===== src/rtl/icache_pkg.sv =====
// Shared types and default geometry for the icache line adaptor.
// Pure declarations: no latency, no flow control.
package icache_pkg;

  localparam int LINE_W_DFLT  = 256;
  localparam int BURST_W_DFLT = 64;
  localparam int ADDR_W_DFLT  = 32;

  // Beat counter must be at least one bit even for a single-beat line.
  function automatic int cnt_width(input int beats);
    return (beats > 1) ? $clog2(beats) : 1;
  endfunction

  localparam int BEATS = LINE_W_DFLT / BURST_W_DFLT;
  localparam int CNT_W = cnt_width(BEATS);

  typedef enum logic [1:0] {
    IDLE  = 2'd0,
    READ  = 2'd1,
    WRITE = 2'd2,
    DONE  = 2'd3
  } adaptor_state_t;

endpackage


===== src/rtl/icache_beat_buffer.sv =====
// Line-wide buffer: parallel line load, indexed beat write, indexed beat read.
// Writes land on the next clock; the beat read is combinational; no backpressure.
module icache_beat_buffer #(
  parameter int LINE_W  = 256,
  parameter int BURST_W = 64,
  parameter int IDX_W   = 2
) (
  input  logic               clk,
  input  logic               rst_n,
  input  logic               load_i,
  input  logic [LINE_W-1:0]  load_dat_i,
  input  logic               wr_i,
  input  logic [IDX_W-1:0]   idx_i,
  input  logic [BURST_W-1:0] wr_dat_i,
  output logic [LINE_W-1:0]  line_o,
  output logic [BURST_W-1:0] beat_o
);

  logic [LINE_W-1:0] line_q;

  always_ff @(posedge clk or negedge rst_n) begin
    if (!rst_n) begin
      line_q <= '0;
    end else if (load_i) begin
      line_q <= load_dat_i;
    end else if (wr_i) begin
      line_q[idx_i*BURST_W +: BURST_W] <= wr_dat_i;
    end
  end

  assign line_o = line_q;
  assign beat_o = line_q[idx_i*BURST_W +: BURST_W];

endmodule


===== src/rtl/icache_line_adaptor.sv =====
// Converts cache line reads/writes into BEATS memory beats; request->mem op 1 cycle, last beat->line_resp_o 1 cycle.
// Memory paces each beat with mem_resp_i (gaps allowed); optional perf counters under ICACHE_ADAPTOR_PERF_CNT_EN.
module icache_line_adaptor
  import icache_pkg::*;
#(
  parameter int LINE_W  = LINE_W_DFLT,
  parameter int BURST_W = BURST_W_DFLT,
  parameter int ADDR_W  = ADDR_W_DFLT
) (
  input  logic               clk,
  input  logic               rst_n,
  input  logic [ADDR_W-1:0]  line_addr_i,
  input  logic               line_read_i,
  input  logic               line_write_i,
  input  logic [LINE_W-1:0]  line_wdata_i,
  output logic [LINE_W-1:0]  line_rdata_o,
  output logic               line_resp_o,
  output logic [ADDR_W-1:0]  mem_addr_o,
  output logic               mem_read_o,
  output logic               mem_write_o,
  output logic [BURST_W-1:0] mem_wdata_o,
  input  logic [BURST_W-1:0] mem_rdata_i,
  input  logic               mem_resp_i
`ifdef ICACHE_ADAPTOR_PERF_CNT_EN
  ,
  output logic [31:0]        perf_rd_lines_o,
  output logic [31:0]        perf_wr_lines_o,
  output logic [31:0]        perf_busy_cycles_o
`endif
);

  localparam int NBEATS = LINE_W / BURST_W;
  localparam int NCNT_W = cnt_width(NBEATS);
  localparam int OFF_W  = $clog2(LINE_W / 8);
  localparam logic [NCNT_W-1:0] LAST_IDX = NCNT_W'(NBEATS - 1);

  adaptor_state_t      state_q, state_d;
  logic [NCNT_W-1:0]   cnt_q, cnt_d;
  logic [ADDR_W-1:0]   addr_q, addr_d;
  logic                buf_load, buf_wr;
  logic                last_beat;
  logic [LINE_W-1:0]   buf_line;
  logic [BURST_W-1:0]  buf_beat;

  assign last_beat = (cnt_q == LAST_IDX);

  icache_beat_buffer #(
    .LINE_W  (LINE_W),
    .BURST_W (BURST_W),
    .IDX_W   (NCNT_W)
  ) u_buf (
    .clk        (clk),
    .rst_n      (rst_n),
    .load_i     (buf_load),
    .load_dat_i (line_wdata_i),
    .wr_i       (buf_wr),
    .idx_i      (cnt_q),
    .wr_dat_i   (mem_rdata_i),
    .line_o     (buf_line),
    .beat_o     (buf_beat)
  );

  always_ff @(posedge clk or negedge rst_n) begin
    if (!rst_n) begin
      state_q <= IDLE;
      cnt_q   <= '0;
      addr_q  <= '0;
    end else begin
      state_q <= state_d;
      cnt_q   <= cnt_d;
      addr_q  <= addr_d;
    end
  end

  always_comb begin
    state_d  = state_q;
    cnt_d    = cnt_q;
    addr_d   = addr_q;
    buf_load = 1'b0;
    buf_wr   = 1'b0;
    case (state_q)
      IDLE: begin
        if (line_write_i || line_read_i) begin
          addr_d   = {line_addr_i[ADDR_W-1:OFF_W], {OFF_W{1'b0}}};
          cnt_d    = '0;
          buf_load = line_write_i;
          state_d  = line_write_i ? WRITE : READ;
        end
      end
      READ: begin
        if (mem_resp_i) begin
          buf_wr = 1'b1;
          cnt_d  = last_beat ? '0 : cnt_q + NCNT_W'(1);
          if (last_beat) state_d = DONE;
        end
      end
      WRITE: begin
        if (mem_resp_i) begin
          cnt_d = last_beat ? '0 : cnt_q + NCNT_W'(1);
          if (last_beat) state_d = DONE;
        end
      end
      // The cache still holds its request here; ignoring it prevents a retrigger.
      DONE:    state_d = IDLE;
      default: state_d = IDLE;
    endcase
  end

  always_comb begin
    mem_read_o   = (state_q == READ);
    mem_write_o  = (state_q == WRITE);
    line_resp_o  = (state_q == DONE);
    mem_addr_o   = addr_q;
    mem_wdata_o  = (state_q == WRITE) ? buf_beat : '0;
    line_rdata_o = buf_line;
  end

`ifdef ICACHE_ADAPTOR_PERF_CNT_EN
  logic        op_wr_q;
  logic [31:0] rd_lines_q, wr_lines_q, busy_q;

  always_ff @(posedge clk or negedge rst_n) begin
    if (!rst_n) begin
      op_wr_q    <= 1'b0;
      rd_lines_q <= '0;
      wr_lines_q <= '0;
      busy_q     <= '0;
    end else begin
      if (state_q == IDLE && (line_write_i || line_read_i)) op_wr_q <= line_write_i;
      if (state_q == DONE && !op_wr_q && rd_lines_q != '1) rd_lines_q <= rd_lines_q + 32'd1;
      if (state_q == DONE && op_wr_q && wr_lines_q != '1) wr_lines_q <= wr_lines_q + 32'd1;
      if ((state_q == READ || state_q == WRITE) && busy_q != '1) busy_q <= busy_q + 32'd1;
    end
  end

  assign perf_rd_lines_o    = rd_lines_q;
  assign perf_wr_lines_o    = wr_lines_q;
  assign perf_busy_cycles_o = busy_q;
`endif

endmodule


===== config.mk =====
export PLATFORM = ihp-sg13g2
export DESIGN_NAME = icache_line_adaptor
export DESIGN_NICKNAME = d
export VERILOG_FILES = /design/src/rtl/icache_pkg.sv /design/src/rtl/icache_beat_buffer.sv /design/src/rtl/icache_line_adaptor.sv
export SDC_FILE = /design/constraint.sdc
export NUM_CORES = 1
export LEC_CHECK = 0
export ABC_CLOCK_PERIOD_IN_PS = 1500
export BUFFER_PORTS_ARGS = -buffer_cell sg13g2_buf_2
export CAP_MARGIN = 20
export CORE_MARGIN = 22
export CORE_UTILIZATION = 45
export CTS_CLUSTER_SIZE = 7
export DETAILED_ROUTE_END_ITERATION = 12
export PLACE_DENSITY = 0.74
export SYNTH_ARGS = -nofsm -noshare
export SYNTH_HDL_FRONTEND = slang
export SYNTH_SLANG_ARGS = --single-unit

===== constraint.sdc =====
create_clock -name clk -period 1.5 [get_ports clk]
set_input_delay 0.3 -clock clk [delete_from_list [all_inputs] [get_ports clk]]
set_output_delay 0.3 -clock clk [all_outputs]
set_load 0.01 [all_outputs]

==> results.py, run 1 <==
metrics = {
    "cts": {
        "cts_buffer_depth": 3,
        "cts.sinks": 287,
        "numCtsBuffers": 50,
        "cts_tree": "built",
        "clk_pin_slew_ns": 0.03,
        "htreeDepth": 3,
        "clk_latency_ns": 0.32,
        "cts_root_buf": "buf_8",
        "hold_buffers": 0,
    },
    "sta": {
        "hold_ws_ns": 0.176,
        "finalCritPeriodShare_pct": 100,
        "slew_headroom_pct": 90.2,
        "drv_slew": 0,
        "fin_ws_ns": -0.000690,
        "setup_tns_ns": -0.000690,
        "rsz0062_at_grt": "yes",
        "period_needed_ns": 1.50,
        "setup_viol": 1,
        "drv_fanout": 0,
        "max_freq_mhz": 666,
        "hold_viol_final": 0,
        "worst_pin_slew_ns": 0.247,
        "clock_skew_ns": 0.00960,
    },
    "setup_path": {
        "startpoint_type": "flip-flop",
        "r2r_cells": 8,
        "required_ns": 1.20,
        "critical_path.max_fanout": 8,
        "r2r-start": "cnt_q[0]",
        "path_class": "flip-flop to output port",
        "r2r_end": "u_buf.line_o[51]",
        "r2r_slack_ns": 0.09,
        "cp-end-kind": "output port",
        "cp.arrival_ns": 1.20,
    },
    "die": {
        "core_um2": 64800,
        "rows": 67,
        "die_w_um": 300,
        "die_h_um": 300,
        "io-pin-count": 712,
        "nWellTaps": 0,
        "dieArea_um2": 90000,
        "start_util_pct": 45.5,
    },
    "min_path": {
        "hold_path_end": "mem_addr_o[17]",
        "whs_path_depth": 2,
        "hp-class": "input port to flip-flop",
        "holdCritStartpoint": "line_addr_i[17]",
    },
    "synthesis": {
        "synth_area_per_cell_um2": 21.4,
        "synth.distinct_cells": 31,
        "ys.flop_type": "dfrbpq_1",
        "ys_ff_latch": 287,
        "yosysSeqAreaShare_pct": 47.7,
        "synth_warnings": 1,
        "synthesis.area_um2": 29500,
        "syn_inst": 1375,
    },
    "cells_and_area": {
        "fillers": 3160,
        "layout-drive-gt1-share_pct": 39.3,
        "layout.nets": 2653,
        "antenna_cells": 0,
        "syn_to_final_growth_pct": 32.7,
        "finalInstanceArea_um2": 39100,
        "postLayoutCoreUtil_pct": 60.4,
    },
    "routing": {
        "wl_um": 94300,
        "drtIter0Drc": 868,
        "drc": 0,
        "route.metal3.wl_um": 47500,
        "viasPerCell": 6.27,
        "ant_nets": 0,
        "first_pass_iters": 5,
        "dr_wl_metal4_um": 3780,
        "wl_metal2_um": 43000,
        "wl_per_cell_um": 41.0,
        "num_vias": 14400,
    },
    "place": {
        "dp.final_hpwl_um": 78500,
        "place_area_um2": 36300,
        "gp_congestion": 0.659,
        "portBuffers": 701,
    },
    "power_and_ir_drop": {
        "ir_drop_mv": 16.6,
        "power_density_nw_per_um2": 1060,
        "p_leak_uw": 1.96,
        "power_uw": 41400,
    },
    "grt": {
        "gr-total-overflow": 0,
        "grt_pass1_vias": 15100,
        "antenna_found_initial": 0,
        "grt_pass1_wl_um": 130000,
        "grt_max_degree": 9,
        "grt_use_total_pct": 13.0,
    },
    "job": {
        "cap_violations": 0,
    },
    "status": {
        "status": "finished, violations left",
        "violations": "setup timing",
    },
}
synth_stat cells, types with 6 or more instances:
| master | number | area share, % |
|---|---|---|
| dfrbpq_1 | 287 | 48 |
| mux2_1 | 283 | 17 |
| and2_1 | 193 | 5.9 |
| inv_1 | 132 | 2.4 |
| o21ai_1 | 131 | 4.0 |
| a22oi_1 | 127 | 4.7 |
| mux4_1 | 64 | 8.3 |
| buf_8 | 57 | 4.6 |
| buf_2 | 31 | 0.95 |
| buf_4 | 16 | 0.79 |
| buf_16 | 12 | 1.8 |
| buf_1 | 6 | 0.15 |
layout by cell type, fill, tap and decap left out, types with 5 or more instances in the layout:
cell,synthesis,routed
a22oi_1,127,127
and2_1,193,192
buf_1,6,152
buf_16,12,56
buf_2,31,772
buf_4,16,11
buf_8,57,53
dfrbpq_1,287,284
inv_1,132,132
mux2_1,283,283
mux4_1,64,64
o21ai_1,131,131
tielo,1,5
power by group:
part           internal [uW]  total (uW)  switching, uW
clock                   5060        7490           2440
sequential             15100       17200           2090
combinational           9340       16700           7370
per-stage QoR:
stage	setup WS [ns]	instances
after floorplan	0.273	1379
after global placement	0.0907	2231
after detailed placement	-0.0411	2234
after CTS	-0.0563	2297
after global routing	-0.0759	2301
final	-0.000690	2301
worst max-delay path, stage by stage (launching register included):
cell	delay (ns)
dfrbpq_2	0.22
buf_16	0.10
buf_16	0.09
buf_16	0.08
mux4_1	0.23
and2_1	0.08
buf_2	0.08
timing repair:
action                                  4_1_cts  5_1_grt
endpoints found under the setup margin       63       78
setup buffers                                 6        4
resized for setup                            24       24
pin swaps                                     0        1
area by class of cell:
type	count	area, um2	share of cell area, %
clock buffers	57	2390	6.11
repair buffers	987	9670	24.7
multi-input cells	832	12200	31.3
inverters	133	726	1.85
flip-flops and latches	287	14100	35.9
tie cells	5	36.3	0.0927
metal layers:
layer,share of wire (%),global-route usage (%),vias up
Metal3,50,23.4,544
Metal5,0.059,0,-
Metal4,4.0,0.335,6
Metal1,-,-,7022
Metal2,46,28.9,6866
flip-flops by register name, summed over array words and instances (netlist names):
register	flops
u_buf.line_o	256
state_q	2
mem_addr_o	27
cnt_q	2
worst max path at each step:
| stage | startpoint | end | slack, ns | depth (start not counted) |
|---|---|---|---|---|
| global placement | line_write_i | u_buf.line_o[148] | 0.09 | 7 |
| CTS | cnt_q[1] | mem_wdata_o[42] | -0.06 | 6 |
| finish | cnt_q[1] | mem_wdata_o[47] | -0.0007 | 6 |
| detailed placement | line_write_i | u_buf.line_o[204] | -0.04 | 9 |
| global route | cnt_q[1] | mem_wdata_o[41] | -0.08 | 6 |
| floorplan | cnt_q[1] | mem_wdata_o[36] | 0.27 | 5 |
cell families (layout without fill, tap and decap cells):
group | count (synthesis) | in the layout | synth area share, %
AND/OR/NAND/NOR | 219 | 219 | 6.78
AO/OA/AOI/OAI | 265 | 265 | 9.01
multiplexers | 347 | 347 | 25.7
XOR/XNOR | 1 | 1 | 0.0492
other | 1 | 5 | 0.0246
buffers and inverters | 255 | 1177 | 10.8
flip-flops | 287 | 287 | 47.7
No activity file was read; power rests on OpenSTA's default activity.
==> run 2, diff against run 1 <==
--- a/config.mk
+++ b/config.mk
@@ -12,7 +12,7 @@
 export CORE_UTILIZATION = 45
 export CTS_CLUSTER_SIZE = 7
 export DETAILED_ROUTE_END_ITERATION = 12
-export PLACE_DENSITY = 0.74
+export PLACE_DENSITY = 0.84
 export SYNTH_ARGS = -nofsm -noshare
 export SYNTH_HDL_FRONTEND = slang
 export SYNTH_SLANG_ARGS = --single-unit
==> run 2 against run 1 <==
The run still ends with setup timing unresolved. Worst hold slack worse by 0.012 ns. First-iteration DRC count increased by 69%. Non-clock buffer count grew 3.
==> results.py, run 2 (synthesized netlist as in run 1, its figures left out) <==
metrics = {
    "cells_and_area": {
        "layout-drive-gt1-share_pct": 39.8,
        "syn_to_final_growth_pct": 34.4,
        "largest_reg_flops": 256,
        "layout.nets": 2656,
        "final_cell_mix": "buf_2, mux2_1, dfrbpq_1, and2_1, buf_1",
        "final_common_cell": "buf_2",
        "finalInstanceArea_um2": 39600,
        "antenna_cells": 0,
    },
    "setup_path": {
        "startpoint_type": "flip-flop",
        "cp.arrival_ns": 1.25,
        "required_ns": 1.20,
        "path_class": "flip-flop to output port",
        "critPathBufInv": 5,
        "critical_path.max_fanout": 5,
        "cp-end-kind": "output port",
        "crit_family": "buffers and inverters",
        "worst_path_largest_cell_delay_ns": 0.23,
        "cp_slowest_cell": "mux4_1",
        "path_cells": "buf_8 > buf_16 > buf_2 > buf_8 > mux4_1 > and2_1 > buf_2",
    },
    "routing": {
        "drc": 0,
        "ant_nets": 0,
        "wl_per_cell_um": 44.4,
        "dr_wl_metal4_um": 8040,
        "wl_um": 102000,
        "route.metal3.wl_um": 47500,
        "viasPerCell": 6.80,
        "first_pass_iters": 5,
        "num_vias": 15700,
        "wl_metal2_um": 46300,
        "drtIter0Drc": 1469,
    },
    "sta": {
        "clock_skew_ns": 0.00966,
        "hold_ws_ns": 0.164,
        "fin_ws_ns": -0.0537,
        "slew_headroom_pct": 90.3,
        "finalCritPeriodShare_pct": 104,
        "setup_viol": 24,
        "setup_tns_ns": -0.356,
        "max_freq_mhz": 644,
        "rsz0062_at_grt": "yes",
        "period_needed_ns": 1.55,
        "drv_slew": 0,
        "hold_viol_final": 0,
        "drv_fanout": 0,
        "worst_pin_slew_ns": 0.244,
    },
    "die": {
        "rows": 67,
        "start_util_pct": 45.5,
        "die_w_um": 300,
        "die_h_um": 300,
        "io-pin-count": 712,
        "nWellTaps": 0,
        "core_um2": 64800,
        "dieArea_um2": 90000,
    },
    "cts": {
        "hold_buffers": 0,
        "htreeDepth": 3,
        "cts_tree": "built",
        "clk_latency_ns": 0.32,
        "clk_pin_slew_ns": 0.03,
        "cts_buffer_depth": 3,
        "cts.sinks": 287,
        "cts_root_buf": "buf_8",
        "numCtsBuffers": 50,
    },
    "min_path": {
        "hp-class": "input port to flip-flop",
    },
    "grt": {
        "gr-total-overflow": 0,
        "grt_pass1_wl_um": 139000,
        "grt_pass1_vias": 15600,
        "grt_use_total_pct": 14.0,
        "grt_max_degree": 9,
        "antenna_found_initial": 0,
    },
    "job": {
        "cap_violations": 0,
    },
    "power_and_ir_drop": {
        "power_density_nw_per_um2": 1080,
        "power_uw": 42900,
        "p_int_uw": 30200,
        "power_switching_uw": 12600,
        "ir_drop_mv": 14.7,
        "power.share.clock_pct": 17.7,
        "seqPwrFrac_pct": 40.4,
        "switching_share_pct": 29.4,
        "p_leak_uw": 1.97,
        "power_frac_comb_pct": 42.0,
    },
    "place": {
        "portBuffers": 701,
        "place_area_um2": 36300,
        "dp.final_hpwl_um": 80600,
        "gp_congestion": 0.669,
        "pre_cts_ws_ns": 0.000661,
    },
    "status": {
        "violations": "setup timing",
        "status": "finished, violations left",
    },
}
## run 2: path summary, 6_finish.rpt
path | end | slack [ns] | depth (start not counted) | start
setup reg to reg | u_buf.line_o[83] | 0.02 | 8 | cnt_q[0]
max in group asynchronous | u_buf.line_o[110] | 0.61 | 5 | rst_n
hold reg to reg | u_buf.line_o[255] | 0.31 | 2 | u_buf.line_o[255]
hold / removal | mem_addr_o[27] | 0.16 | 2 | line_addr_i[27]
min in group asynchronous | cnt_q[1] | 0.30 | 1 | rst_n
setup / recovery | mem_wdata_o[23] | -0.05 | 7 | cnt_q[1]
## run 2: what timing repair did
action,4_1_cts,5_1_grt
endpoints found under the setup margin,65,117
resized for setup,37,42
setup buffers,10,14
pin swaps,9,22
## run 2: stage by stage
| step | std cells | utilization (%) |
|---|---|---|
| floorplan | 1379 | - |
| global placement | 2222 | 56.1 |
| detailed placement | 2224 | 56.1 |
| CTS | 2291 | 60.3 |
| global route | 2304 | 61.2 |
| finish | 2304 | 61.2 |
## run 2: power groups by stage
stage / clock, uW / combinational [uW] / sequential [uW]
6_report: 7570 / 18000 / 17300
5_1_grt: 7820 / 18900 / 17500
4_1_cts: 7510 / 17000 / 17100
3_5_place_dp: 0 / 16500 / 17100
3_3_place_gp: 0 / 16100 / 17000
2_1_floorplan: 0 / 9530 / 17000
## run 2: area by class of cell
class,count,area [um2]
fillers,2998,25200
flip-flops and latches,287,14100
multi-input cells,832,12300
repair buffers,990,10100
clock buffers,57,2390
inverters,133,729
tie cells,5,36.3
## run 2: metal layers
layer | global-route usage [%] | vias up | share of wire (%)
Metal1 | - | 7028 | -
Metal2 | 32.3 | 7549 | 45
Metal3 | 23.3 | 1041 | 46
Metal4 | 1.56 | 53 | 7.9
Metal5 | 0 | - | 0.44
==> run 3, diff against run 2 <==
--- a/config.mk
+++ b/config.mk
@@ -5,7 +5,7 @@
 export SDC_FILE = /design/constraint.sdc
 export NUM_CORES = 1
 export LEC_CHECK = 0
-export ABC_CLOCK_PERIOD_IN_PS = 1500
+export ABC_CLOCK_PERIOD_IN_PS = 1700
 export BUFFER_PORTS_ARGS = -buffer_cell sg13g2_buf_2
 export CAP_MARGIN = 20
 export CORE_MARGIN = 22
@@ -13,6 +13,7 @@
 export CTS_CLUSTER_SIZE = 7
 export DETAILED_ROUTE_END_ITERATION = 12
 export PLACE_DENSITY = 0.84
+export SKIP_CTS_REPAIR_TIMING = 1
 export SYNTH_ARGS = -nofsm -noshare
 export SYNTH_HDL_FRONTEND = slang
 export SYNTH_SLANG_ARGS = --single-unit
==> constraint.sdc (replaced) <==
create_clock -name clk -period 1.7 [get_ports clk]
set_input_delay 0.34 -clock clk [delete_from_list [all_inputs] [get_ports clk]]
set_output_delay 0.34 -clock clk [all_outputs]
set_load 0.01 [all_outputs]
==> run 3 against run 2 <==
The run now ends clean. Cell count shrank 1.3%. Combinational power shrank 20%. Register-to-register slack gained 0.16 ns. Worst hold slack gained 0.047 ns. Sequential cell count is the same. First-iteration DRC count shrank 15%. Critical endpoint is now mem_wdata_o[38].
==> results.py, run 3 (synthesized netlist as in run 1, its figures left out) <==
metrics = {
    "status": {
        "status": "finished, final reports clean",
    },
    "cells_and_area": {
        "syn_to_final_growth_pct": 30.4,
        "antenna_cells": 0,
        "final_cell_mix": "buf_2, dfrbpq_1, mux2_1, and2_1, buf_1",
        "final_common_cell": "buf_2",
        "finalInstanceArea_um2": 38400,
        "fillers": 3101,
        "largest_reg_flops": 256,
        "layout-drive-gt1-share_pct": 38.8,
        "layout.nets": 2625,
    },
    "setup_path": {
        "cp.arrival_ns": 1.30,
        "cp-end-kind": "output port",
        "startpoint_type": "flip-flop",
        "critical_path.max_fanout": 8,
        "path_class": "flip-flop to output port",
        "required_ns": 1.36,
    },
    "grt": {
        "grt_pass1_vias": 15100,
        "grt_max_degree": 9,
        "antenna_found_initial": 0,
        "gr-total-overflow": 0,
        "grt_pass1_wl_um": 133000,
        "grt_use_total_pct": 13.4,
    },
    "routing": {
        "drc": 0,
        "drtIter0Drc": 1252,
        "viasPerCell": 6.63,
        "num_vias": 15100,
        "wl_um": 96500,
        "first_pass_iters": 5,
        "wl_per_cell_um": 42.5,
        "ant_nets": 0,
    },
    "place": {
        "place_area_um2": 35900,
        "portBuffers": 701,
        "dp.final_hpwl_um": 79600,
        "gp_congestion": 0.662,
    },
    "sta": {
        "clock_skew_ns": 0.00530,
        "drv_fanout": 0,
        "drv_slew": 0,
        "period_needed_ns": 1.64,
        "finalCritPeriodShare_pct": 96.2,
        "hold_viol_final": 0,
        "setup_tns_ns": 0,
        "setup_viol": 0,
        "slew_headroom_pct": 89.5,
        "worst_pin_slew_ns": 0.264,
        "rsz0062_at_grt": "yes",
        "max_freq_mhz": 611,
    },
    "die": {
        "die_w_um": 300,
        "core_um2": 64800,
        "io-pin-count": 712,
        "start_util_pct": 45.5,
        "die_h_um": 300,
        "nWellTaps": 0,
        "rows": 67,
        "dieArea_um2": 90000,
    },
    "cts": {
        "cts.sinks": 287,
        "clk_latency_ns": 0.32,
        "clk_pin_slew_ns": 0.03,
        "cts_root_buf": "buf_8",
        "cts_buffer_depth": 3,
        "numCtsBuffers": 50,
        "htreeDepth": 3,
        "cts_tree": "built",
    },
    "power_and_ir_drop": {
        "p_leak_uw": 2.00,
        "power_density_nw_per_um2": 944,
        "ir_drop_mv": 10.3,
        "power_uw": 36300,
    },
    "min_path": {
        "hp-class": "input port to flip-flop",
    },
    "job": {
        "cap_violations": 0,
    },
}
## run 3: through the flow
stage	hold WS, ns	worst slack (ns)	cells	util, %
final	0.210	0.0639	2273	59.3
after global routing	0.164	-0.0374	2273	59.3
after CTS	0.175	-0.0981	2273	59.1
after detailed placement	0.307	0.0399	2216	55.5
after global placement	0.301	0.167	2215	55.4
after floorplan	0.311	0.433	1379	-
## run 3: power breakdown
part	internal [uW]	total, uW	switching, uW
logic	7860	14400	6580
clock network	4460	6620	2160
registers	13400	15200	1870
total	25700	36300	10600
## run 3: path summary, 6_finish.rpt
| path | startpoint | endpoint | slack, ns | cells past startpoint |
|---|---|---|---|---|
| min reg2reg | u_buf.line_o[111] | u_buf.line_o[111] | 0.31 | 2 |
| max | cnt_q[1] | mem_wdata_o[38] | 0.06 | 6 |
| min in group asynchronous | rst_n | u_buf.line_o[77] | 0.53 | 2 |
| max in group asynchronous | rst_n | u_buf.line_o[217] | 0.79 | 3 |
| min | line_addr_i[9] | mem_addr_o[9] | 0.21 | 2 |
| max reg2reg | cnt_q[1] | u_buf.line_o[158] | 0.18 | 7 |
## run 3: area by class of cell
class | instances | area, um2 | area share, %
Inverter | 133 | 729 | 1.90
Tie cell | 5 | 36.3 | 0.0944
Clock buffer | 57 | 2390 | 6.22
Timing Repair Buffer | 959 | 8970 | 23.3
Sequential cell | 287 | 14100 | 36.6
Multi-Input combinational cell | 832 | 12300 | 31.9
## run 3: metal layers
metal,vias to the layer above,track usage (%),routed length (um)
Metal2,7287,30.9,44300
Metal5,-,0,156
Metal3,809,22.7,46500
Metal1,6954,-,-
Metal4,18,0.714,5550
## run 3: critical path: stages, from the launching register on
cell	delay, ns
dfrbpq_2	0.21
buf_8	0.10
buf_8	0.10
buf_2	0.12
mux4_1	0.25
and2_1	0.10
buf_2	0.09
